This run uses the IHP SG13G2 PDK with a modified .lib file. The gates' delay, capacitance and power values were changed, so the results differ from those of the original IHP SG13G2. The other PDK files (.lef, .gds, wire RC) are unchanged.

--- config.mk ---
export PLATFORM = ihp-sg13g2
export DESIGN_NAME = store_trace_buffer_flat
export DESIGN_NICKNAME = d
export VERILOG_FILES = /design/src/rtl/trace_pkg.sv /design/src/rtl/store_trace_buffer_if.sv /design/src/rtl/store_trace_buffer_sync_fifo.sv /design/src/rtl/store_trace_buffer.sv /design/src/flat_wrapper.sv
export SDC_FILE = /design/constraint.sdc
export NUM_CORES = 1
export LEC_CHECK = 0
export ABC_AREA = 1
export BUFFER_PORTS_ARGS = -buffer_cell sg13g2_buf_4
export CAP_MARGIN = 40
export CORE_MARGIN = 20
export CORE_UTILIZATION = 66
export CTS_BUF_LIST = sg13g2_buf_8
export DETAILED_ROUTE_END_ITERATION = 8
export HOLD_SLACK_MARGIN = 0.02
export LIB_FILES = /design/modified/sg13g2_stdcell_typ_1p20V_25C.lib
export MAX_ROUTING_LAYER = Metal4
export PLACE_DENSITY = 0.88
export SYNTH_ARGS = -nofsm -noshare
export SYNTH_HDL_FRONTEND = slang
export SYNTH_SLANG_ARGS = --single-unit
--- constraint.sdc ---
create_clock -name clk -period 2.2 [get_ports clk]
set_clock_uncertainty 0.2 [all_clocks]
set_input_delay 0.11 -clock clk [delete_from_list [all_inputs] [get_ports clk]]
set_output_delay 0.11 -clock clk [all_outputs]
set_load 0.005 [all_outputs]
--- src/rtl/trace_pkg.sv ---
// Shared defaults and the trace entry type for the store trace buffer.
package trace_pkg;

    localparam int          TRACE_AW        = 32;
    localparam int          TRACE_DW        = 32;
    localparam int          TRACE_DEPTH     = 8;
    localparam logic [31:0] TRACE_STOP_ADDR = 32'h0000_0008;

    // One captured store: byte address plus write data.
    typedef struct packed {
        logic [TRACE_AW-1:0] addr;
        logic [TRACE_DW-1:0] data;
    } trace_entry_t;

endpackage

--- src/rtl/store_trace_buffer_if.sv ---
// Store input bus and trace output stream of the store trace buffer.
// slave is the buffer itself; master is the processor/consumer side.
interface store_trace_buffer_if #(
    parameter int AW = 32,
    parameter int DW = 32
);

    logic          memwrite;
    logic [AW-1:0] dataadr;
    logic [DW-1:0] writedata;
    logic          out_valid;
    logic          out_ready;
    logic [AW-1:0] out_addr;
    logic [DW-1:0] out_data;

    modport slave (
        input  memwrite, dataadr, writedata, out_ready,
        output out_valid, out_addr, out_data
    );

    modport master (
        output memwrite, dataadr, writedata, out_ready,
        input  out_valid, out_addr, out_data
    );

endinterface

--- src/rtl/store_trace_buffer_sync_fifo.sv ---
// Synchronous FIFO: power-of-two depth, registered pointers, occupancy count.
// A push while full is only accepted when a pop frees the slot in the same cycle.
module sync_fifo #(
    parameter int DEPTH = 8,
    parameter int W     = 64
) (
    input  logic                   clk,
    input  logic                   reset,
    input  logic                   push,
    input  logic                   pop,
    input  logic [W-1:0]           wdata,
    output logic [W-1:0]           rdata,
    output logic [$clog2(DEPTH):0] count,
    output logic                   full,
    output logic                   empty
);

    localparam int PW = $clog2(DEPTH);
    localparam int CW = PW + 1;

    logic [W-1:0]  mem [DEPTH];
    logic [PW-1:0] wr_ptr;
    logic [PW-1:0] rd_ptr;
    logic          wr_en;
    logic          rd_en;

    assign full  = (count == CW'(DEPTH));
    assign empty = (count == '0);
    assign wr_en = push && (!full || pop);
    assign rd_en = pop && !empty;

    // Head entry straight from storage; the read pointer is registered.
    assign rdata = mem[rd_ptr];

    // Storage, pointers and occupancy update.
    always_ff @(posedge clk) begin
        if (reset) begin
            wr_ptr <= '0;
            rd_ptr <= '0;
            count  <= '0;
            // NOTE: storage is cleared so the head outputs read 0 after reset, never X.
            for (int i = 0; i < DEPTH; i++) begin
                mem[i] <= '0;
            end
        end else begin
            // NOTE: non-blocking so every register samples pre-edge values.
            if (wr_en) begin
                mem[wr_ptr] <= wdata;
                wr_ptr      <= wr_ptr + PW'(1);
            end
            if (rd_en) begin
                rd_ptr <= rd_ptr + PW'(1);
            end
            case ({wr_en, rd_en})
                2'b10:   count <= count + CW'(1);
                2'b01:   count <= count - CW'(1);
                default: count <= count;
            endcase
        end
    end

endmodule

--- src/rtl/store_trace_buffer.sv ---
// Captures processor stores into a FIFO, streams them out over valid/ready,
// counts dropped stores and latches the first store to STOP_ADDR.
module store_trace_buffer
    import trace_pkg::*;
#(
    parameter int            DEPTH     = TRACE_DEPTH,
    parameter int            AW        = TRACE_AW,
    parameter int            DW        = TRACE_DW,
    parameter logic [AW-1:0] STOP_ADDR = AW'(TRACE_STOP_ADDR)
) (
    input  logic                   clk,
    input  logic                   reset,
    store_trace_buffer_if.slave    bus,
    output logic [$clog2(DEPTH):0] count,
    output logic                   overflow,
    output logic [7:0]             drop_count,
    output logic                   stop_hit,
    output logic [DW-1:0]          stop_data
);

    typedef struct packed {
        logic [AW-1:0] addr;
        logic [DW-1:0] data;
    } entry_t;

    entry_t wr_entry;
    entry_t head;
    logic   full;
    logic   empty;
    logic   pop;
    logic   drop;
    logic   stop_match;

    assign wr_entry   = '{addr: bus.dataadr, data: bus.writedata};
    assign pop        = bus.out_valid && bus.out_ready;
    assign drop       = bus.memwrite && full && !pop;
    assign stop_match = bus.memwrite && (bus.dataadr == STOP_ADDR) && !stop_hit;

    assign bus.out_valid = !empty;
    assign bus.out_addr  = head.addr;
    assign bus.out_data  = head.data;

    sync_fifo #(
        .DEPTH (DEPTH),
        .W     ($bits(entry_t))
    ) u_fifo (
        .clk   (clk),
        .reset (reset),
        .push  (bus.memwrite),
        .pop   (pop),
        .wdata (wr_entry),
        .rdata (head),
        .count (count),
        .full  (full),
        .empty (empty)
    );

    // Drop accounting: sticky overflow flag and a saturating drop counter.
    always_ff @(posedge clk) begin
        if (reset) begin
            overflow   <= 1'b0;
            drop_count <= 8'd0;
        end else if (drop) begin
            overflow <= 1'b1;
            if (drop_count != 8'hFF) begin
                drop_count <= drop_count + 8'd1;
            end
        end
    end

    // Stop detection: first store to STOP_ADDR wins, whether or not it is buffered.
    always_ff @(posedge clk) begin
        if (reset) begin
            stop_hit  <= 1'b0;
            stop_data <= '0;
        end else if (stop_match) begin
            stop_hit  <= 1'b1;
            stop_data <= bus.writedata;
        end
    end

endmodule
--- src/flat_wrapper.sv ---
// flat-port wrapper written by rule: the top's interface ports become plain ports
module store_trace_buffer_flat import trace_pkg::*;
#(
    parameter int            DEPTH     = TRACE_DEPTH,
    parameter int            AW        = TRACE_AW,
    parameter int            DW        = TRACE_DW,
    parameter logic [AW-1:0] STOP_ADDR = AW'(TRACE_STOP_ADDR)
)
  (clk, reset, count, overflow, drop_count, stop_hit, stop_data, bus_memwrite, bus_dataadr, bus_writedata, bus_out_ready, bus_out_valid, bus_out_addr, bus_out_data);
  store_trace_buffer_if #(.AW(AW), .DW(DW)) bus_i ();
  input  logic clk;
  input  logic reset;
  output logic [$clog2(DEPTH):0] count;
  output logic overflow;
  output logic [7:0] drop_count;
  output logic stop_hit;
  output logic [DW-1:0] stop_data;
  input wire logic [$bits(bus_i.memwrite)-1:0] bus_memwrite;
  input wire logic [$bits(bus_i.dataadr)-1:0] bus_dataadr;
  input wire logic [$bits(bus_i.writedata)-1:0] bus_writedata;
  input wire logic [$bits(bus_i.out_ready)-1:0] bus_out_ready;
  output wire logic [$bits(bus_i.out_valid)-1:0] bus_out_valid;
  output wire logic [$bits(bus_i.out_addr)-1:0] bus_out_addr;
  output wire logic [$bits(bus_i.out_data)-1:0] bus_out_data;
  assign bus_i.memwrite = bus_memwrite;
  assign bus_i.dataadr = bus_dataadr;
  assign bus_i.writedata = bus_writedata;
  assign bus_i.out_ready = bus_out_ready;
  assign bus_out_valid = bus_i.out_valid;
  assign bus_out_addr = bus_i.out_addr;
  assign bus_out_data = bus_i.out_data;
  store_trace_buffer #(.DEPTH(DEPTH), .AW(AW), .DW(DW), .STOP_ADDR(STOP_ADDR)) u_core (.clk(clk), .reset(reset), .bus(bus_i), .count(count), .overflow(overflow), .drop_count(drop_count), .stop_hit(stop_hit), .stop_data(stop_data));
endmodule
--- ihp-sg13g2_excerpts/config.mk ---
# Excerpt of ihp-sg13g2/config.mk
# The design's config.mk overrides what is set with ?=.
export DONT_USE_CELLS += \
sg13g2_lgcp_1 \
sg13g2_sighold \
sg13g2_slgcp_1 \
sg13g2_dfrbp_2
export IO_PLACER_V ?= Metal2
export IO_PLACER_H ?= Metal3
export MIN_ROUTING_LAYER    ?= Metal2
export MAX_ROUTING_LAYER    ?= Metal5
--- ihp-sg13g2_excerpts/tech.lef ---
# Excerpt of ihp-sg13g2/lef/sg13g2_tech.lef
LAYER Metal1
  TYPE ROUTING ;
  DIRECTION HORIZONTAL ;
  PITCH 0.42 ;
  WIDTH 0.16 ;
END Metal1
LAYER Metal2
  TYPE ROUTING ;
  DIRECTION VERTICAL ;
  PITCH 0.48 ;
  WIDTH 0.20 ;
END Metal2
LAYER Metal3
  TYPE ROUTING ;
  DIRECTION HORIZONTAL ;
  PITCH 0.42 ;
  WIDTH 0.20 ;
END Metal3
LAYER Metal4
  TYPE ROUTING ;
  DIRECTION VERTICAL ;
  PITCH 0.48 ;
  WIDTH 0.20 ;
END Metal4
LAYER Metal5
  TYPE ROUTING ;
  DIRECTION HORIZONTAL ;
  PITCH 0.42 ;
  WIDTH 0.20 ;
END Metal5
# Excerpt of ihp-sg13g2/lef/sg13g2_stdcell.lef
SITE CoreSite
  CLASS CORE ;
  SIZE 0.48 BY 3.78 ;
END CoreSite
--- ihp-sg13g2_excerpts/setRC.tcl ---
# Excerpt of ihp-sg13g2/setRC.tcl
# kohm/um and pF/um, for estimates until the routed wires are extracted.
set_layer_rc -layer Metal2 -resistance 2.53519E-03 -capacitance 1.69121E-04
set_layer_rc -layer Metal3 -resistance 1.54329E-03 -capacitance 1.82832E-04
set_layer_rc -layer Metal4 -resistance 6.31424E-04 -capacitance 1.66454E-04
set_layer_rc -layer Metal5 -resistance 6.84051E-04 -capacitance 8.57431E-05
set_wire_rc -signal -resistance 2.07259E-03 -capacitance 1.73072E-04
set_wire_rc -clock -resistance 2.48603E-03 -capacitance 1.44812E-04
--- ihp-sg13g2_excerpts/modified/cells.lib ---
/* modified .lib (not the original values) */
/* An excerpt, not the whole library; the values are the modified ones that the flow read. It holds,
   for a selection of cell families, the type with the most total area after synthesis (run 1). Some
   cells of the worst setup path after synthesis (run 1) are included. Delay tables are given for
   some arcs of that path, cut to the rows and columns near its slews and loads. Where several
   tables fit an arc's edges, the slowest sets its delay; tables that set no delay on this path are
   left out. The other tables are samples, cut to their first index points. Other cells, attributes
   and tables are omitted. */
/* /design/modified/sg13g2_stdcell_typ_1p20V_25C.lib (modified) */
library (sg13g2_stdcell_typ_1p20V_25C) {
  delay_model : table_lookup;
  capacitive_load_unit (1,pf);
  leakage_power_unit : "1pW";
  time_unit : "1ns";
  voltage_unit : "1V";
  nom_voltage : 1.2;
  power_lut_template (POWER_7x7ds1) {
    variable_1 : input_transition_time;
    variable_2 : total_output_net_capacitance;
  }
  lu_table_template (TIMING_DELAY_7x7ds1) {
    variable_1 : input_net_transition;
    variable_2 : total_output_net_capacitance;
  }
  power_lut_template (passive_POWER_7x1ds1) {
    variable_1 : input_transition_time;
  }
  cell (sg13g2_a21oi_1) {
    area : 9.072;
    cell_leakage_power : 75.5548;
    pin (Y) {
      direction : "output";
      function : "!((A1*A2)+B1)";
      timing () {
        related_pin : "A1";
        timing_sense : negative_unate;
        timing_type : combinational;
        cell_rise (TIMING_DELAY_7x7ds1) {
          index_1 ("0.0186, 0.0966, 0.174");
          index_2 ("0.001, 0.0234, 0.039");
          values ( \
            "0.027677, 0.105435, 0.158554", \
            "0.0428622, 0.124586, 0.177955", \
            "0.0511746, 0.140687, 0.194735" \
          );
        }
      }
    }
    pin (A1) {
      direction : "input";
      capacitance : 0.00340573;
      rise_capacitance : 0.00337409;
      fall_capacitance : 0.00343737;
    }
    pin (A2) {
      direction : "input";
      capacitance : 0.00344592;
      rise_capacitance : 0.00349828;
      fall_capacitance : 0.00339357;
    }
    pin (B1) {
      direction : "input";
      capacitance : 0.00325247;
      rise_capacitance : 0.00333214;
      fall_capacitance : 0.0031728;
    }
  }
  cell (sg13g2_buf_16) {
    area : 45.36;
    cell_leakage_power : 1468.51;
    pin (X) {
      direction : "output";
      function : "A";
      timing () {
        related_pin : "A";
        timing_sense : positive_unate;
        timing_type : combinational;
        cell_rise (TIMING_DELAY_7x7ds1) {
          index_1 ("0.0186, 0.0966");
          index_2 ("0.001, 0.3744");
          values ( \
            "0.0537308, 0.124744", \
            "0.0898656, 0.162025" \
          );
        }
      }
      internal_power () {
        related_pin : "A";
        rise_power (POWER_7x7ds1) {
          index_1 ("0.0186, 0.0966, 0.174");
          index_2 ("0.001, 0.3744");
          values ( \
            "0.0629928, 0.0701006", \
            "0.0620023, 0.0669357", \
            "0.0630113, 0.0658545" \
          );
        }
      }
    }
    pin (A) {
      direction : "input";
      capacitance : 0.0156859;
      rise_capacitance : 0.0159489;
      fall_capacitance : 0.0154229;
    }
  }
  cell (sg13g2_dfrbpq_1) {
    area : 48.9888;
    cell_leakage_power : 633.04;
    pin (Q) {
      direction : "output";
      function : "IQ";
      timing () {
        related_pin : "CLK";
        timing_sense : non_unate;
        timing_type : rising_edge;
        cell_fall (TIMING_DELAY_7x7ds1) {
          index_1 ("0.0186, 0.0966, 0.174");
          index_2 ("0.001, 0.0234");
          values ( \
            "0.092571, 0.125471", \
            "0.115136, 0.148112", \
            "0.130306, 0.163264" \
          );
        }
      }
    }
    pin (CLK) {
      direction : "input";
      capacitance : 0.0034898;
      rise_capacitance : 0.00374138;
      fall_capacitance : 0.00319628;
      internal_power () {
        rise_power (passive_POWER_7x1ds1) {
          index_1 ("0.0186, 0.0966, 0.174");
          values ( \
            "0.00695948, 0.00671611, 0.00673275" \
          );
        }
      }
    }
    pin (D) {
      direction : "input";
      capacitance : 0.00178872;
      rise_capacitance : 0.00177601;
      fall_capacitance : 0.00180145;
    }
    pin (RESET_B) {
      direction : "input";
      capacitance : 0.00640919;
      rise_capacitance : 0.0064217;
      fall_capacitance : 0.00639876;
    }
    ff (IQ,IQN) {
      clear : "RESET_B'";
      clocked_on : "CLK";
      next_state : "D";
    }
  }
  cell (sg13g2_inv_1) {
    area : 5.4432;
    cell_leakage_power : 56.0728;
    pin (Y) {
      direction : "output";
      function : "!(A)";
      timing () {
        related_pin : "A";
        timing_sense : negative_unate;
        timing_type : combinational;
        cell_rise (TIMING_DELAY_7x7ds1) {
          index_1 ("0.0186, 0.0966");
          index_2 ("0.001, 0.0234");
          values ( \
            "0.0156292, 0.0645216", \
            "0.0302734, 0.096808" \
          );
        }
      }
    }
    pin (A) {
      direction : "input";
      capacitance : 0.00301082;
      rise_capacitance : 0.00306516;
      fall_capacitance : 0.0029565;
    }
  }
  cell (sg13g2_mux2_1) {
    area : 18.144;
    cell_leakage_power : 177.364;
    pin (X) {
      direction : "output";
      function : "(!S*A0)+(S*A1)";
      timing () {
        related_pin : "A0";
        timing_sense : positive_unate;
        timing_type : combinational;
        cell_rise (TIMING_DELAY_7x7ds1) {
          index_1 ("0.0186, 0.0966, 0.174");
          index_2 ("0.001, 0.0234, 0.039");
          values ( \
            "0.049768, 0.0942547, 0.122218", \
            "0.0721395, 0.116836, 0.14486", \
            "0.0873632, 0.132622, 0.160736" \
          );
        }
      }
    }
    pin (A0) {
      direction : "input";
      capacitance : 0.00236347;
      rise_capacitance : 0.00239956;
      fall_capacitance : 0.00232737;
    }
    pin (A1) {
      direction : "input";
      capacitance : 0.00245192;
      rise_capacitance : 0.00248787;
      fall_capacitance : 0.00241597;
    }
    pin (S) {
      direction : "input";
      capacitance : 0.00429276;
      rise_capacitance : 0.0043321;
      fall_capacitance : 0.00425343;
    }
  }
  cell (sg13g2_nand2_2) {
    area : 10.8864;
    cell_leakage_power : 210.379;
    pin (Y) {
      direction : "output";
      function : "!(A*B)";
    }
    pin (A) {
      direction : "input";
      capacitance : 0.00547979;
      rise_capacitance : 0.00557054;
      fall_capacitance : 0.00538905;
    }
    pin (B) {
      direction : "input";
      capacitance : 0.00559887;
      rise_capacitance : 0.00583326;
      fall_capacitance : 0.00536447;
    }
  }
  cell (sg13g2_nand3_1) {
    area : 9.072;
    pin (Y) {
      direction : "output";
      function : "!(A*B*C)";
      timing () {
        related_pin : "A";
        timing_sense : negative_unate;
        timing_type : combinational;
        cell_fall (TIMING_DELAY_7x7ds1) {
          index_1 ("0.0186, 0.0966");
          index_2 ("0.001, 0.0234, 0.039");
          values ( \
            "0.0333865, 0.136985, 0.207713", \
            "0.0527597, 0.164982, 0.236112" \
          );
        }
      }
    }
    pin (A) {
      direction : "input";
      capacitance : 0.00282217;
      rise_capacitance : 0.00285743;
      fall_capacitance : 0.00278692;
    }
    pin (B) {
      direction : "input";
      capacitance : 0.0029493;
      rise_capacitance : 0.00305261;
      fall_capacitance : 0.00284599;
    }
    pin (C) {
      direction : "input";
      capacitance : 0.00291959;
      rise_capacitance : 0.00303825;
      fall_capacitance : 0.00280093;
    }
  }
  cell (sg13g2_nor3_1) {
    area : 9.072;
    cell_leakage_power : 72.2639;
    pin (Y) {
      direction : "output";
      function : "!(A+B+C)";
    }
    pin (A) {
      direction : "input";
      capacitance : 0.00310131;
      rise_capacitance : 0.00305923;
      fall_capacitance : 0.00314337;
    }
    pin (B) {
      direction : "input";
      capacitance : 0.00311293;
      rise_capacitance : 0.00310303;
      fall_capacitance : 0.00312284;
    }
    pin (C) {
      direction : "input";
      capacitance : 0.00298572;
      rise_capacitance : 0.00306547;
      fall_capacitance : 0.00290598;
    }
  }
  cell (sg13g2_nor3_2) {
    area : 16.3296;
    pin (Y) {
      direction : "output";
      function : "!(A+B+C)";
      timing () {
        related_pin : "C";
        timing_sense : negative_unate;
        timing_type : combinational;
        cell_fall (TIMING_DELAY_7x7ds1) {
          index_1 ("0.0186, 0.0966");
          index_2 ("0.001, 0.0468, 0.078");
          values ( \
            "0.0149027, 0.0510264, 0.0745362", \
            "0.0295055, 0.0825935, 0.108039" \
          );
        }
      }
    }
    pin (A) {
      direction : "input";
      capacitance : 0.00593248;
      rise_capacitance : 0.00586473;
      fall_capacitance : 0.00600023;
    }
    pin (B) {
      direction : "input";
      capacitance : 0.00592435;
      rise_capacitance : 0.00592265;
      fall_capacitance : 0.00592604;
    }
    pin (C) {
      direction : "input";
      capacitance : 0.00573901;
      rise_capacitance : 0.00591544;
      fall_capacitance : 0.00556256;
    }
  }
  cell (sg13g2_o21ai_1) {
    area : 9.072;
    cell_leakage_power : 92.4472;
    pin (Y) {
      direction : "output";
      function : "!((A1+A2)*B1)";
      timing () {
        related_pin : "B1";
        timing_sense : negative_unate;
        timing_type : combinational;
        when : "(!A1 * A2)";
        cell_rise (TIMING_DELAY_7x7ds1) {
          index_1 ("0.0186, 0.0966");
          index_2 ("0.001, 0.0234, 0.039");
          values ( \
            "0.0212312, 0.084129, 0.126482", \
            "0.0404935, 0.119277, 0.162552" \
          );
        }
      }
      internal_power () {
        related_pin : "B1";
        rise_power (POWER_7x7ds1) {
          index_1 ("0.0186, 0.0966, 0.174");
          index_2 ("0.001, 0.0234, 0.039");
          values ( \
            "0.00103568, 0.00134975, 0.00134509", \
            "0.000941892, 0.00120541, 0.00122924", \
            "0.00103257, 0.00111695, 0.00120034" \
          );
        }
      }
    }
    pin (A1) {
      direction : "input";
      capacitance : 0.00286582;
      rise_capacitance : 0.00294455;
      fall_capacitance : 0.00278708;
    }
    pin (A2) {
      direction : "input";
      capacitance : 0.00283951;
      rise_capacitance : 0.00299841;
      fall_capacitance : 0.00268061;
    }
    pin (B1) {
      direction : "input";
      capacitance : 0.00272819;
      rise_capacitance : 0.00280468;
      fall_capacitance : 0.00265169;
    }
  }
  cell (sg13g2_tiehi) {
    area : 7.2576;
    cell_leakage_power : 74.9053;
    pin (L_HI) {
      direction : "output";
      function : "1";
    }
  }
  cell (sg13g2_xnor2_1) {
    area : 14.5152;
    cell_leakage_power : 163.604;
    pin (Y) {
      direction : "output";
      function : "!(A^B)";
      timing () {
        related_pin : "A";
        timing_sense : non_unate;
        timing_type : combinational;
        cell_rise (TIMING_DELAY_7x7ds1) {
          index_1 ("0.0186, 0.0966");
          index_2 ("0.001, 0.0234");
          values ( \
            "0.0603797, 0.206921", \
            "0.090951, 0.242627" \
          );
        }
      }
    }
    pin (A) {
      direction : "input";
      capacitance : 0.00511583;
      rise_capacitance : 0.00514603;
      fall_capacitance : 0.00508563;
    }
    pin (B) {
      direction : "input";
      capacitance : 0.00463036;
      rise_capacitance : 0.00464975;
      fall_capacitance : 0.00461098;
    }
  }
}
(results with the modified .lib)
# [Yosys cells after proc, flatten, opt, wreduce, memory -nomap -nowiden]
# Memories as Yosys holds them, arrays and structs flattened. A register that Yosys moved wholly into a read port is not among the register bits.
# Index checks and enable logic that the tools add are counted.
[op_classes] magnitude_cmp=0 mul=0 eq_ne=5 n_mux=11 n_shift=0 bitwise_logic=0 div_mod_pow=0 reduce_logical=16 add_sub_neg=5
[ops] operator="$mux 64" count=1
[ops] operator="$reduce_or 64->1" count=1
[ops] operator="$eq 32x4->1 const B" count=1
[ops] operator="$mux 3" count=3
[ops] operator="$add 8x1->8 const B" count=1
[ops] operator="$ne 8x8->1 const B" count=1
[ops] operator="$pmux 4 s2" count=1
[ops] operator="$logic_and 1x1->1" count=7
[ops] operator="$add 3x1->3 const B" count=2
[ops] operator="$mux 1" count=6
[ops] operator="$add 4x1->4 const B" count=1
[ops] operator="$eq 4x4->1 const B" count=1
[ops] operator="$logic_not 1->1" count=4
[ops] operator="$logic_not 4->1" count=1
[ops] operator="$sub 4x1->4 const B" count=1
[ops] operator="$eq 2x1->1 const B" count=1
[ops] operator="$eq 2x2->1 const B" count=1
[ops] operator="$reduce_and 2->1" count=1
[ops] operator="$reduce_bool 2->1" count=1
[ops] operator="$logic_or 1x1->1" count=1
[totals] mem_bits_rw=512 mem_count=1 output_inout_bits=111 romBits=0 ff_bits=52 input_bits=68 latchBits=0
[mem_list] name="u_core.u_fifo.mem" depth=8 word_bits=64 rd=1 rd_clocked_by_memory_dff=1 write_ports=8 line_no="store_trace_buffer_sync_fifo.sv:21" source="logic [W-1:0] mem [DEPTH];"

# [Depth between registers and ports, before layout]
# Gate-level depths: netlist (run 1).
[logic_depth] ltp_word=10 mapped_depth=12 ltp_nobuf=9

# [By module]
# A second synthesis (run 1) with hierarchy kept.
[hier_totals] cells_unflattened=3310 area_unflattened_um2=55748.6
[modules_own_cells] module="sync_fifo" area_per_inst_um2=52136.1 seq_area_each_um2=25719.1 cells_per_inst=3083 n_inst=1
[modules_own_cells] module="store_trace_buffer" area_per_inst_um2=3612.5 seq_area_each_um2=2057.5 cells_per_inst=227 n_inst=1

# [Least setup slack after synthesis (run 1)]
# Ideal clock, no wire load.
[synth_path] path_kind="flip-flop to flip-flop" startpoint="register u_core.u_fifo.count[0]" endpoint="memory u_core.u_fifo.mem[2][13]" arrival_ps=772 stages_incl_launch_ff=12 n_path_buf=4 required_ps=1925 period_less_slack_ps=1046 setup_time_ps=75 path_slack_ps=1154 path_cell_list="dfrbpq_1 > buf_8 > nor3_2 > nand3_1 > nand4_1 > buf_4 > nor3_2 > nor2_2 > buf_16 > buf_16 > nand2_2 > o21ai_1"
[synth_lines] item="from (decl)" line_no="store_trace_buffer_sync_fifo.sv:13" source="output logic [$clog2(DEPTH):0] count,"
[synth_lines] item="from (signal assigned)" line_no="store_trace_buffer_sync_fifo.sv:55" source="2'b10: count <= count + CW'(1);"
[synth_lines] item="from (signal assigned)" line_no="store_trace_buffer_sync_fifo.sv:56" source="2'b01: count <= count - CW'(1);"
[synth_lines] item="from (signal assigned)" line_no="store_trace_buffer_sync_fifo.sv:57" source="default: count <= count;"
[synth_lines] item="to (decl)" line_no="store_trace_buffer_sync_fifo.sv:21"

# [Worst setup path after layout (run 1)]
[layout_path] startpoint="input port bus_dataadr[29]" endpoint="register u_core.stop_data[30]"
[layout_between] elab_chain_cells=3
[layout_rtl] item="from (decl)" line_no="flat_wrapper.sv:19" source="input wire logic [$bits(bus_i.dataadr)-1:0] bus_dataadr;"
[layout_rtl] item="$eq 32x4->1" line_no="store_trace_buffer.sv:37" source="assign stop_match = bus.memwrite && (bus.dataadr == STOP_ADDR) && !stop_hit;"
[layout_rtl] item="$logic_and 1x1->1 (2 in series)" line_no="store_trace_buffer.sv:37"
[layout_rtl] item="to (signal assigned)" line_no="store_trace_buffer.sv:78" source="stop_data <= bus.writedata;"
[layout_rtl] item="to (decl)" line_no="store_trace_buffer.sv:18" source="output logic [DW-1:0] stop_data"
# No other way between the ends.
# A chain may end at the register's enable or synchronous reset.

# [Use of the excerpt's cells after synthesis (run 1)]
[synth_cell_usage] cell_type="dfrbpq_1" count=567 area_um2=27776.6
[synth_cell_usage] cell_type="o21ai_1" count=644 area_um2=5842.4
[synth_cell_usage] cell_type="buf_16" count=75 area_um2=3402.0
[synth_cell_usage] cell_type="nand2_2" count=304 area_um2=3309.5
[synth_cell_usage] cell_type="a21oi_1" count=237 area_um2=2150.1
[synth_cell_usage] cell_type="inv_1" count=280 area_um2=1524.1
[synth_cell_usage] cell_type="mux2_1" count=64 area_um2=1161.2
[synth_cell_usage] cell_type="nor3_1" count=50 area_um2=453.6
[synth_cell_usage] cell_type="nor3_2" count=6 area_um2=98.0
[synth_cell_usage] cell_type="nand3_1" count=2 area_um2=18.1
[synth_cell_usage] cell_type="xnor2_1" count=1 area_um2=14.5
[synth_cell_usage] cell_type="tiehi" count=1 area_um2=7.3
[synth_cell_usage] cell_type="types not in the excerpt (16)" count=742 area_um2=6960.6
[synth_cell_usage] cell_type="all cells" count=2973 area_um2=52718.0

# [Worst setup path after synthesis (run 1), arc by arc]
# Ideal clock, no wire load.
[synth_launch] path_kind="flip-flop to flip-flop" launch_clock_arrival_ns=0.0000
[synth_path_arcs] cell_type="dfrbpq_1" arc="CLK->Q" edges="rise->fall" input_transition_ns=0.0000 fanout=2 load_pF=0.0128 arc_delay_ns=0.1044
[synth_path_arcs] cell_type="buf_8" arc="A->X" edges="fall->fall" input_transition_ns=0.0289 fanout=5 load_pF=0.0181 arc_delay_ns=0.0710
[synth_path_arcs] cell_type="nor3_2" arc="A->Y" edges="fall->rise" input_transition_ns=0.0219 fanout=2 load_pF=0.0052 arc_delay_ns=0.0610
[synth_path_arcs] cell_type="nand3_1" arc="A->Y" edges="rise->fall" input_transition_ns=0.0472 fanout=3 load_pF=0.0138 arc_delay_ns=0.1014
[synth_path_arcs] cell_type="nand4_1" arc="A->Y" edges="fall->rise" input_transition_ns=0.1047 fanout=1 load_pF=0.0036 arc_delay_ns=0.0482
[synth_path_arcs] cell_type="buf_4" arc="A->X" edges="rise->rise" input_transition_ns=0.0362 fanout=4 load_pF=0.0206 arc_delay_ns=0.0925
[synth_path_arcs] cell_type="nor3_2" arc="C->Y" edges="rise->fall" input_transition_ns=0.0368 fanout=2 load_pF=0.0086 arc_delay_ns=0.0250
[synth_path_arcs] cell_type="nor2_2" arc="B->Y" edges="fall->rise" input_transition_ns=0.0231 fanout=1 load_pF=0.0160 arc_delay_ns=0.0532
[synth_path_arcs] cell_type="buf_16" arc="A->X" edges="rise->rise" input_transition_ns=0.0575 fanout=10 load_pF=0.1072 arc_delay_ns=0.0921
[synth_path_arcs] cell_type="buf_16" arc="A->X" edges="rise->rise" input_transition_ns=0.0401 fanout=10 load_pF=0.0557 arc_delay_ns=0.0741
[synth_path_arcs] cell_type="nand2_2" arc="A->Y" edges="rise->fall" input_transition_ns=0.0275 fanout=1 load_pF=0.0026 arc_delay_ns=0.0257
[synth_path_arcs] cell_type="o21ai_1" arc="B1->Y" edges="fall->rise" input_transition_ns=0.0173 fanout=1 load_pF=0.0018 arc_delay_ns=0.0231
[synth_capture] arrival_ns=0.7718 required_ns=1.9254 path_slack_ns=1.1536

(results with the modified .lib)
==> results.md, run 1 <==
Timing:
- In the finished design, the share of the clock period the worst path needs comes to 1.02.
- The number of pins exceeding their max-slew limit in the final report is 0.
- Setup violations remaining at the end of the flow were counted as 1.
- The transition time at the pin with the least slew margin is 0.376 ns.
- The max-fanout violation count is 1.
- After layout, the worst setup slack is -0.0454 ns.
- Setup repair after global routing left no endpoint under its margin.
- Static timing analysis puts the maximum clock frequency at ~450 MHz.
- Counting I/O delays and the setup requirement, the final critical path takes around 2.2 ns.
- The final hold violation count came to 0.
- The relative slew slack is 0.850.

Floorplan:
- The initial cell density of the core is 0.668.
- The number of I/O pins is approximately 180.
- The floorplan step defined a die boundary enclosing around 0.10 mm².
- The flow inserted 0 tap cells.
- The y dimension of the die is between 300 and 400 µm.
- The die is approximately 320 µm wide.
- The floorplan step defined a core boundary enclosing 0.0789 mm².
- Row generation in the floorplan step produced between 70 and 80 rows.

CTS:
- The clock transition at the registers of the reported paths is approximately 0.04 ns.
- The H-tree was split into 4 levels.
- In this run the clock root is driven by a buf_8.
- The post-CTS setup buffer count is 0.
- Counting the buffers created by CTS gives 88.
- The clock latency reported for the late side of the worst-skew pair is about 0.35 ns.
- The worst-case clock buffer depth is 3.
- TritonCTS built the clock tree.
- The number of clock sinks is between 500 and 600.

Placed design:
- The post-placement cell count is 3840.
- The number of buffer cells added on primary ports is approximately 180.
- The standard cell area after detailed placement is around 0.057 mm².
- The congestion estimate from routability-driven global placement came to ~0.66.
- The HPWL after detailed placement is about 79000 µm.

Critical path:
- STA puts the critical path data required time at 2.27 ns.
- The worst setup path is launched from an input port.
- The critical path goes through dlygate4sd3_1, buf_4, nor4_1, nand2_1, nor4_1, buf_2, buf_1, buf_1, a21oi_1, nor3_1, dlygate4sd3_1.
- The critical path in this run is classified as in2reg.
- The category of the worst setup path capture point is a flip-flop.
- The standard cell with the maximum stage delay on the critical path is dlygate4sd3_1.
- Together, buffers and inverters on the worst path number 6.
- Data on the critical path arrives at its endpoint at about 2.3 ns.
- The delay contributed by the slowest stage of the critical path is between 0.4 and 0.5 ns.
- Of all nets on the critical path, the largest fanout is 8.
- The cell family with the largest share of critical-path delay is buffers and inverters.

Drt:
- The post-route antenna net violation count is 0.
- The wire length reported by the detailed router is about 160000 µm.
- The first routing iteration left roughly 3800 violations.
- After detailed routing, the average wire length per cell comes to between 30 and 40 µm.
- After detailed routing, the number of vias per cell comes to just under 7.
- After detailed routing, the number of remaining DRC violations is 0.
- For this run, the detailed router's first-pass iteration total came to 6.
- Detailed routing inserted a total of 31400 vias.

Layout:
- The fraction of layout instances using a drive strength above 1 is 0.139.
- The post-synthesis to final-layout area growth is 31.3%.
- The final-layout fill cell count is between 1500 and 2000.
- After the last flow step, the layout net total stands at ~4600.
- The post-route standard cell area excluding fillers is just under 0.07 mm².
- The count of placed standard cells in the final layout, fillers left out is between 4000 and 5000.
- In the final layout, flip-flops and latches occupy 0.0278 mm².
- The repair_antennas step left the layout with diodes totalling 0.
- The end-of-flow core utilization is 0.877.
- The multi-input combinational cells in the finished layout cover a total of ~0.018 mm².

Power and ir drop:
- The design draws between 15 and 20 mW.
- The internal power of the cells totals 12.6 mW.
- The peak supply drop is about 5400 µV.
- For this design the static power due to leakage is 1520 nW.
- The clock network power share is 0.344.
- The share of total power consumed by net switching is 0.279.
- In this run the power spent charging and discharging nets is between 4 and 5 mW.
- Dividing total power by cell area gives a power density of ~250 mW/mm².
- Of the total power, registers draw 0.520.
- The combinational cell fraction of total power is 0.136.

Global route:
- The pin count of the biggest net entering global routing is 17.
- Summed over all layers, the global routing overflow is 0.
- The via count of the first global-routing pass was slightly below 30000.
- The first global-routing pass estimated roughly 240000 µm of wire.
- The aggregate global-route resource usage is 0.274.
- The number of antenna violations at the first check in global routing is 0.

Job:
- The number of max-capacitance violations reported is 0.

Logic synthesis:
- The synthesized netlist contains 28 unique library cells.
- The mapped netlist covers ~0.053 mm².
- The most used flip-flop cell after synthesis is dfrbpq_1.
- In the post-synthesis netlist, the biggest area contributors are dfrbpq_1 53%, o21ai_1 11%, buf_16 6.5%, nand2_2 6.3%, a21oi_1 4.1%.
- The number of register bits inferred by synthesis is ~570.
- The number of warnings issued by yosys is 1.
- The register area share after synthesis is 0.527.
- After synthesis, the most frequently instantiated cells are 644 x o21ai_1, 567 x dfrbpq_1, 304 x nand2_2.
- The largest area contributor in the netlist is dfrbpq_1.
- A synthesized cell averages 17.7 µm².
- The share of synthesized area in the top cell type comes to 0.527.
- The most repeated cell in the gate-level netlist after synthesis is o21ai_1.
- In the synthesized netlist, the number of instances is 2973.

Worst hold path:
- The min-delay analysis places its worst path in the category reg2reg.

Run status:
- The final reports fail on fanout limit, setup timing.
- The run finished, with violations left.
-- worst paths after layout --
kind	startpoint	end	slack, ns	depth (start not counted)
setup / recovery	bus_dataadr[29]	u_core.stop_data[30]$_SDFFE_PP0P_	-0.05	11
hold reg to reg	u_core.u_fifo.wr_ptr[0]$_SDFFE_PP0P_	u_core.u_fifo.wr_ptr[0]$_SDFFE_PP0P_	0.03	2
hold / removal	u_core.u_fifo.wr_ptr[0]$_SDFFE_PP0P_	u_core.u_fifo.wr_ptr[0]$_SDFFE_PP0P_	0.03	2
setup reg to reg	u_core.stop_hit$_SDFFE_PP0P_	u_core.stop_data[30]$_SDFFE_PP0P_	0.05	9
-- through the flow --
step	worst slack, ns	hold WS (ns)	TNS, ns
after floorplan	1.15	-0.0500	0
after global placement	0.516	-0.0413	0
after detailed placement	0.407	-0.0396	0
after CTS	0.0565	0.0233	0
after global routing	0.00696	0.0540	0
final	-0.0454	0.0340	-0.0454
-- registers in the layout, indices dropped and copies added (netlist names), named ones only --
name / cells
u_core.u_fifo.count: 4
u_core.u_fifo.mem: 512
u_core.u_fifo.rd_ptr: 3
u_core.overflow: 1
u_core.drop_count: 8
u_core.u_fifo.wr_ptr: 3
u_core.stop_hit: 1
u_core.stop_data: 32
-- placed cells by master, fill, tap and decap left out, drive strengths merged, types with 2 or more instances in the layout --
cell / instances
dlygate4sd3: 629
mux2: 64
nand2: 593
nand2b: 67
nand3: 2
inv: 295
nand4: 6
nor4: 4
buf: 632
nor3: 56
nor2: 66
a22oi: 129
nor2b: 5
o21ai: 644
tiehi: 567
dfrbpq: 567
a21oi: 239
-- tightest hold or removal path, cell delays in order (launching register included) --
cell	delay, ns
dfrbpq_1	0.12
nand2_1	0.04
o21ai_1	0.06
-- cell type report --
class | instances | share of cell area
timing repair buffer | 1164 | 0.224
tie | 567 | 0.0594
sequential | 567 | 0.401
multi-input combinational | 1877 | 0.258
inverter | 294 | 0.0236
clock buffer | 97 | 0.0331
clock inverter | 1 | 0.0000786
-- repair_timing --
item / 4_1_cts / 5_1_grt
hold buffers: 629 / 0
endpoints found under the setup margin: 0 / 15
gates resized for setup: 0 / 6
endpoints found under the hold margin: 567 / 0
-- layer usage --
metal / share of wire / global-route usage / wire length [µm]
Metal4: 0.17 / 0.0550 / 28200
Metal2: 0.46 / 0.521 / 74800
Metal5: 0 / - / 0
Metal3: 0.37 / 0.253 / 59300
-- power by group through the flow --
stage	combinational [mW]	clock (mW)	sequential, mW
2_1_floorplan	1.21	0	9.15
3_3_place_gp	1.70	0	9.18
3_5_place_dp	1.74	0	9.19
4_1_cts	2.08	5.61	9.08
5_1_grt	2.51	6.25	9.11
6_report	2.38	6.02	9.10
-- cells by family after synthesis --
family	Yosys count	share of synthesized area
DFF	567	0.527
and+or+nand+nor	799	0.138
muxes	64	0.0220
buffers and inverters	528	0.134
other	1	0.000138
xor gates and xnor gates	1	0.000275
AOI/OAI and AO/OA	1013	0.179
Note: power is estimated with default switching activity, not from simulation.
==> run 2: changes to the inputs <==
ABC_AREA = default   (was 1)
(results with the modified .lib)
==> results.md, run 2 <==
Run status:
- The run finished, with violations left.
- The checks that failed: fanout limit.

Timing:
- The relative slew slack is 0.841.
- At the pin with the least slew margin, the transition time is about 0.4 ns.
- The clock period could shrink to roughly 2.1 ns.
- The maximum frequency from static timing analysis is about 480 MHz.
- After routing, the total negative slack on setup checks comes to 0 ns.
- The final hold violation count is 0.
- Setup repair after global routing left no endpoint under its margin.
- The number of pins exceeding their max-slew limit in the final report came to 0.
- The setup-violating endpoint count in the final report is 0.
- The max-fanout violation count is 1.
- In the finished design, the share of the clock period the worst path needs comes to 0.956.

Power and ir drop:
- Summed over all nets, the switching power comes to 4.27 mW.
- Of the total power, registers draw 0.539.
- Of the total power, the clock network draws 0.355.
- The share of total power dissipated in combinational logic is 0.106.
- Power spread over the standard cell area amounts to between 200 and 250 mW/mm².
- In this run the static leakage power is 1440 nW.
- The internal portion of total power is around 13 mW.
- Of the total power, the share spent switching nets is 0.254.
- The worst-case IR drop observed on VDD is around 5500 µV.

Drt:
- After detailed routing, the average wire length per cell comes to around 36 µm.
- The violation count after the first detailed-routing iteration is between 3000 and 4000.
- Routed signal wires occupy layers up through Metal4.
- The remaining design rule violation count is 0.
- The routed design has around 160000 µm of wire.
- The Metal3 wire length is ~56000 µm.
- The count of nets left with antenna violations once routing finished came out at 0.
- In the detailed route, the total length drawn on Metal4 is ~26000 µm.
- The number of vias in the routed layout is 29900.
- For this block, wires on Metal2 add up to between 70000 and 80000 µm.
- The total iterations of the first detailed-routing run is 7.
- The post-detailed-route via-to-cell ratio is ~6.8.

Layout:
- More flip-flops sit in one register than any other, and that register is u_core.u_fifo.mem.
- Once layout is complete, the utilization of the core stands at 0.881.
- The largest registers in the layout are u_core.u_fifo.mem x512, u_core.stop_data x32, u_core.drop_count x8.
- The count of cells in the finished layout, fillers not included, comes to 4365.
- The fraction of layout instances using a drive strength above 1 is 0.0690.
- The antenna cell count is 0.
- The register with the most flip-flops in the layout has approximately 510 of them.
- From synthesis to final layout, the design area changed by 31.7%.
- The most common library cell in the layout ignoring fill and taps is nand2_1.
- The library cells used most frequently in the layout, excluding fill and tap cells, are 1036 x nand2_1, 607 x dlygate4sd3_1, 567 x dfrbpq_1, 567 x tiehi, 515 x o21ai_1.
- The net count of the finished layout is 4425.
- After routing the design area is 0.0696 mm².

Critical path:
- The cell depth of the worst flop-to-flop path is 9.
- For flop-to-flop paths, the worst setup slack is between 0.1 and 0.15 ns.
- The destination of the worst register-to-register timing path is u_core.u_fifo.mem[6][55]$_SDFFCE_PN0P_.
- The category of the worst setup path capture point is a flip-flop.
- Data arrives at the worst endpoint at 2.18 ns.
- The required time reported for the critical path endpoint is 2.27 ns.
- The type of element launching the critical path is an input port.
- By startpoint and endpoint, the worst setup path is classified as in2reg.
- The worst reg2reg path startpoint is u_core.u_fifo.count[1]$_SDFFE_PP0P_.
- Of all nets on the critical path, the largest fanout is 8.

Logic synthesis:
- In this run the mean area of a mapped cell was 18.8 µm².
- Of the total synthesized cell area, the portion taken by XOR and XNOR cells is 0.00302.
- The number of warnings issued by yosys is 1.
- In this run, synthesis produced a sequential element count of 567.
- The cell count after synthesis came out at 2819.
- Ranked by total cell area, the synthesized netlist is headed by dfrbpq_1 53%, nand2_1 14%, mux4_1 9.2%, o21ai_1 8.8%, buf_16 3.9%.
- The synthesized design spends more area on one cell type than any other, namely dfrbpq_1.
- The share of the Yosys chip area taken by registers is 0.525.
- The most common cell in the synthesized netlist is nand2_1.
- Of the post-synthesis cell area, the part taken by muxes is 0.115.
- The combinational family with the most area after synthesis is simple AND/OR/NAND/NOR gates.
- In the synthesized netlist, the cells that appear most often are 1036 x nand2_1, 567 x dfrbpq_1, 515 x o21ai_1.
- The area fraction in compound gates after synthesis is 0.0959.
- The combined area of all synthesized cells is 0.0529 mm².
- The share of synthesized area in the top cell type comes to 0.525.
- The number of different library cells in the post-synthesis netlist is 31.
- Among all flip-flop cells after synthesis, the most frequent one is dfrbpq_1.
- The area share of and/or/nand/nor cells after synthesis is 0.156.

CTS:
- The number of buffers inserted during clock tree synthesis is 88.
- The worst-case clock buffer depth is 3.
- The clock transition at the registers of the reported paths is 0.04 ns.
- At the later pin of the worst-skew pair, clock insertion delay measures between 0.3 and 0.4 ns.
- The number of clock sinks is 567.
- The post-CTS setup buffer count is 0.
- The cell chosen for the clock root is buf_8.
- The H-tree was split into 4 levels.
- TritonCTS built the clock tree.

Worst hold path:
- The endpoint with the worst hold slack is u_core.u_fifo.mem[4][13]$_SDFFCE_PN0P_.
- The beginning of the worst hold path is u_core.u_fifo.mem[4][13]$_SDFFCE_PN0P_.
- The type of the worst min-delay path is reg2reg.
- The worst hold path was traced through 2 stages.

Global route:
- The wire length of the first global-routing pass is about 230000 µm.
- The aggregate global-route resource usage is 0.267.
- The via count of the first global-routing pass came to ~29000.
- The total congestion overflow after global routing is 0.
- The number of antenna violations at the first check in global routing is 0.
- The pin count of the biggest net entering global routing is 17.

Floorplan:
- The die boundary width is between 300 and 400 µm.
- The die covers roughly 0.10 mm².
- The flow inserted 0 tap cells.
- For this design the top-level I/O count stands at about 180.
- The floorplan step defined a core boundary enclosing just under 0.08 mm².
- The total number of placement rows is 74.
- The y dimension of the die is around 320 µm.
- The initial cell density of the core is 0.669.

Placed design:
- Port buffering added around 180 buffers.
- The wire-length estimate of the detail-placed layout is roughly 79000 µm.
- The routability-driven placement congestion ratio is about 0.65.
- The standard cell area after detailed placement is 0.0574 mm².
- The number of placed instances, taps included, is roughly 3700.

Job:
- Across the run, the number of max-cap violations was 0.
[run 2: changes by cell type after synthesis, moves of 30 or more]
cell and delta:
nand2_1 +747, mux4_1 +128, nor2_1 -33, buf_4 +40, inv_1 -204, a21oi_1 -194
nand2b_1 -65, buf_1 +58, buf_16 -30, a22oi_1 -128, o21ai_1 -129, nor3_1 -47
nand2_2 -304
[run 2: kinds of logic after synthesis]
family,count (synthesis)
other,1
muxes,194
AOI/OAI and AO/OA,559
xor gates and xnor gates,11
DFF,567
buffers and inverters,377
and+or+nand+nor,1110
[run 2: per-layer routing]
| layer | vias to the layer above | global-route usage |
|---|---|---|
| Metal3 | 3025 | 0.240 |
| Metal4 | 0 | 0.0532 |
| Metal5 | - | - |
| Metal1 | 12500 | - |
| Metal2 | 14400 | 0.515 |
[run 2: layout make-up]
cell class | instances | area [µm²]
multi-input cells | 1874 | 19600
repair buffers | 1183 | 15500
clock buffers | 97 | 2290
tie cells | 567 | 4120
clock inverters | 1 | 5.44
flip-flops and latches | 567 | 27800
fillers | 1997 | 9430
inverters | 76 | 414
[run 2: stage by stage]
step	hold slack (ns)	setup WS (ns)	total power, mW
finish	0.0220	0.0969	16.8
global route	0.0279	0.0293	17.1
CTS	0.0216	0.0852	16.2
detailed placement	-0.0256	0.439	10.4
global placement	-0.0288	0.476	10.4
floorplan	-0.0335	1.09	9.99
[run 2: what timing repair did]
| action | 4_1_cts | 5_1_grt |
|---|---|---|
| hold endpoints to repair | 567 | 0 |
| hold buffers | 607 | 0 |
| gates resized for setup | 0 | 2 |
| setup endpoints to repair | 0 | 6 |
[run 2: worst max path at each step]
stage                                   startpoint                                     end  slack (ns)
2_1_floorplan                       bus_dataadr[7]        u_core.stop_data[0]$_SDFFE_PP0P_        1.09
3_3_place_gp   u_core.u_fifo.count[1]$_SDFFE_PP0P_  u_core.u_fifo.mem[7][40]$_SDFFCE_PN0P_        0.48
3_5_place_dp   u_core.u_fifo.count[1]$_SDFFE_PP0P_  u_core.u_fifo.mem[7][41]$_SDFFCE_PN0P_        0.44
4_1_cts        u_core.u_fifo.count[1]$_SDFFE_PP0P_  u_core.u_fifo.mem[7][35]$_SDFFCE_PN0P_        0.09
5_1_grt                             bus_dataadr[8]       u_core.stop_data[14]$_SDFFE_PP0P_        0.03
6_report                                     reset  u_core.u_fifo.mem[2][49]$_SDFFCE_PN0P_         0.1
[run 2: critical path, stage by stage]
cell,delay [ns]
dlygate4sd3_1,0.36
buf_4,0.09
inv_1,0.15
buf_2,0.20
buf_1,0.16
buf_1,0.18
buf_1,0.17
buf_1,0.20
nand2_1,0.10
o21ai_1,0.08
dlygate4sd3_1,0.37
[run 2: power groups by stage]
stage / clock network, mW / logic (mW) / registers (mW)
2_1_floorplan: 0 / 0.892 / 9.10
3_3_place_gp: 0 / 1.25 / 9.13
3_5_place_dp: 0 / 1.28 / 9.14
4_1_cts: 5.62 / 1.58 / 9.03
5_1_grt: 6.20 / 1.88 / 9.06
6_report: 5.96 / 1.78 / 9.05
==> run 3: changes to the inputs <==
ABC_AREA = 1   (was default)
GPL_TIMING_DRIVEN = 0   (was default)
(results with the modified .lib)
==> results.md, run 3 (same netlist as run 1, synthesis figures left out) <==
Run status:
- The flow ran to the end, but the final reports show violations.
- The final reports fail on fanout limit.

Critical path:
- The signal on the critical path passes through buf_8, nor3_2, nand3_1, nand4_1, buf_4, nor3_2, nor2_2, buf_16, buf_1, buf_8, buf_16, buf_1, nand2_1, o21ai_1, dlygate4sd3_1.
- The category of the worst setup path capture point is a flip-flop.
- The standard cell with the maximum stage delay on the critical path is dlygate4sd3_1.
- Data on the critical path is required at its endpoint by around 2.3 ns.
- For the worst setup path, the data arrival time is 2.24 ns.
- The cell depth of the worst flop-to-flop path is 15.
- STA classifies the critical path startpoint as a flip-flop.
- In this run the worst path has a maximum fanout of 8.
- The critical path crosses 15 cells after its start point.
- The largest single stage delay on the critical path is 0.38 ns.
- The critical setup path kind is reg2reg.
- The number of buffers and inverters on the critical path is 8.
- On the critical path the largest part of the delay comes from buffers and inverters.

Drt:
- The number of vias in the routed layout is 33900.
- For this block, the initial DRC count from the detailed router was 4594.
- The average wire per cell in the routed design is about 42 µm.
- The wire length reported by the detailed router is slightly below 200000 µm.
- Before antenna repair, the detailed router went through 5 iterations.
- The post-detailed-route via-to-cell ratio is approximately 7.3.
- The routed design uses 42200 µm of Metal4 wire.
- The post-route antenna net violation count is 0.
- The Metal3 wire length is slightly above 70000 µm.
- After detailed routing, the number of remaining DRC violations is 0.
- The routed length on Metal2 is 82500 µm.

Floorplan:
- The initial cell density of the core is 0.668.
- The region available for standard cell placement spans between 0.07 and 0.08 mm².
- The total number of tap cells is 0.
- The number of I/O pins is about 180.
- The area enclosed by the die boundary is 0.104 mm².
- The die boundary width is ~320 µm.
- The y dimension of the die is around 320 µm.
- The total number of placement rows is 74.

Timing:
- The relative slew slack is 0.796.
- For the final routed database, the setup TNS stands at 0 ns.
- Setup repair after global routing left no endpoint under its margin.
- Setup violations remaining at the end of the flow were counted as 0.
- The final hold violation count is 0.
- The post-route clock period utilization is 0.985.
- The number of pins exceeding their max-slew limit in the final report came to 0.
- The final worst setup slack is between 0.03 and 0.04 ns.
- Counting I/O delays and the setup requirement, the final critical path takes roughly 2.2 ns.
- The transition time at the pin with the least slew margin is ~0.51 ns.
- The maximum frequency from static timing analysis is 461 MHz.
- The max-fanout violation count is 1.
- Hold timing on the final database bottoms out at a slack of around 0.035 ns.

Job:
- The tool flagged a number of max-cap violations equal to 0.

CTS:
- The longest clock path from root to sink contains 3 buffers.
- The TritonCTS clock tree is done.
- The number of buffers inserted during clock tree synthesis is around 90.
- Clock-pin slew was measured on the worst setup and hold paths at 0.04 ns.
- Clock tree synthesis found a total of 567 sinks.
- In this run the number of H-tree levels came out at 4.
- The cell chosen for the clock root is buf_8.
- The clock reaches the later pin of the worst-skew pair after approximately 0.35 ns.

Layout:
- The finished cells cover between 0.07 and 0.08 mm².
- The fraction of layout instances using a drive strength above 1 is 0.172.
- The antenna cell count is 0.
- In the layout the commonest cells are 644 x o21ai_1, 623 x dlygate4sd3_1, 567 x dfrbpq_1, 567 x tiehi, 304 x nand2_2.
- In the final layout, the registers with the most flip-flops are u_core.u_fifo.mem x512, u_core.stop_data x32, u_core.drop_count x8.
- After filler insertion, the fill cell instance count of the layout stands at 1415.
- Compared with the post-synthesis result, the final layout area differs by 39.8%.
- The count of cells in the finished layout, fillers not included, comes to between 4000 and 5000.
- The net count of the finished layout is 4731.
- The number of flip-flops in the largest register is about 500.
- u_core.u_fifo.mem holds more flip-flops than any other register.
- For this run, the share of the core covered by cells in the final layout is 0.934.
- The library cell used most frequently in the layout, excluding fill and tap cells, is o21ai_1.

Worst hold path:
- The type of the worst min-delay path is reg2reg.
- The worst hold path stage count is 2.

Placed design:
- At the end of routability-driven placement, the weighted congestion stood at approximately 0.67.
- The post-placement cell count is ~4000.
- The HPWL after detailed placement is roughly 100000 µm.
- The number of buffer cells added on primary ports is between 150 and 200.
- Summing all placed instances gives a cell area of approximately 0.06 mm².
- Prior to clock tree synthesis, the placed netlist has a worst setup slack of 0.0536 ns.

Power and ir drop:
- The overall power consumption is between 15 and 20 mW.
- For this design the static power due to leakage is 1330 nW.
- The power per standard cell area is 245 mW/mm².
- The peak supply drop is 7080 µV.

Global route:
- Summed over all layers, the global routing overflow is 0.
- The via count of the first global-routing pass is 31600.
- In the global route stage, overall resource usage came out at 0.328.
- The pin count of the biggest net entering global routing is 17.
- The number of antenna violations at the first check in global routing is 0.
- The first global-routing pass estimated between 200000 and 300000 µm of wire.
run 3: worst paths after layout:
kind / startpoint / end / slack (ns)
worst max register to register: u_core.u_fifo.count[2]$_SDFFE_PP0P_ / u_core.u_fifo.mem[6][48]$_SDFFCE_PN0P_ / 0.03
worst min register to register: u_core.u_fifo.mem[0][19]$_SDFFCE_PN0P_ / u_core.u_fifo.mem[0][19]$_SDFFCE_PN0P_ / 0.03
worst max-delay path: u_core.u_fifo.count[2]$_SDFFE_PP0P_ / u_core.u_fifo.mem[6][48]$_SDFFCE_PN0P_ / 0.03
worst min-delay path: u_core.u_fifo.mem[0][19]$_SDFFCE_PN0P_ / u_core.u_fifo.mem[0][19]$_SDFFCE_PN0P_ / 0.03
run 3: final cells by class:
class	count	area, µm²	share of cell area
clock buffers	97	2290	0.0310
plain buffers	234	5440	0.0738
tie cells	567	4120	0.0558
inverters	294	1630	0.0221
flip-flops and latches	567	27800	0.377
repair buffers	1034	14600	0.198
clock inverters	1	5.44	0.0000738
multi-input cells	1877	17900	0.243
run 3: what timing repair did:
item | in CTS | in global routing
resized for setup | 1 | 18
hold endpoints to repair | 566 | 0
setup endpoints to repair | 48 | 197
hold buffers | 623 | 0
setup buffers | 0 | 0
pin swaps | 0 | 1
run 3: per-layer routing:
layer / vias to the layer above / GRT usage / part of all wire
Metal3: 4612 / 0.298 / 0.36
Metal4: 0 / 0.112 / 0.22
Metal1: 13200 / - / -
Metal5: - / - / 0
Metal2: 16100 / 0.582 / 0.42
run 3: worst register-to-register path: stages (launching register included):
cell and delay, ns:
dfrbpq_1 0.14, buf_8 0.09, nor3_2 0.07, nand3_1 0.15, nand4_1 0.07, buf_4 0.11
nor3_2 0.03, nor2_2 0.07, buf_16 0.09, buf_1 0.13, buf_8 0.16, buf_16 0.11
buf_1 0.19, nand2_1 0.07, o21ai_1 0.03, dlygate4sd3_1 0.38
run 3: power by group:
| part | switching, mW | total [mW] | internal, mW |
|---|---|---|---|
| registers | 0.108 | 9.09 | 8.99 |
| clock network | 3.24 | 6.04 | 2.81 |
| logic | 1.87 | 2.95 | 1.08 |
| total | 5.21 | 18.1 | 12.9 |
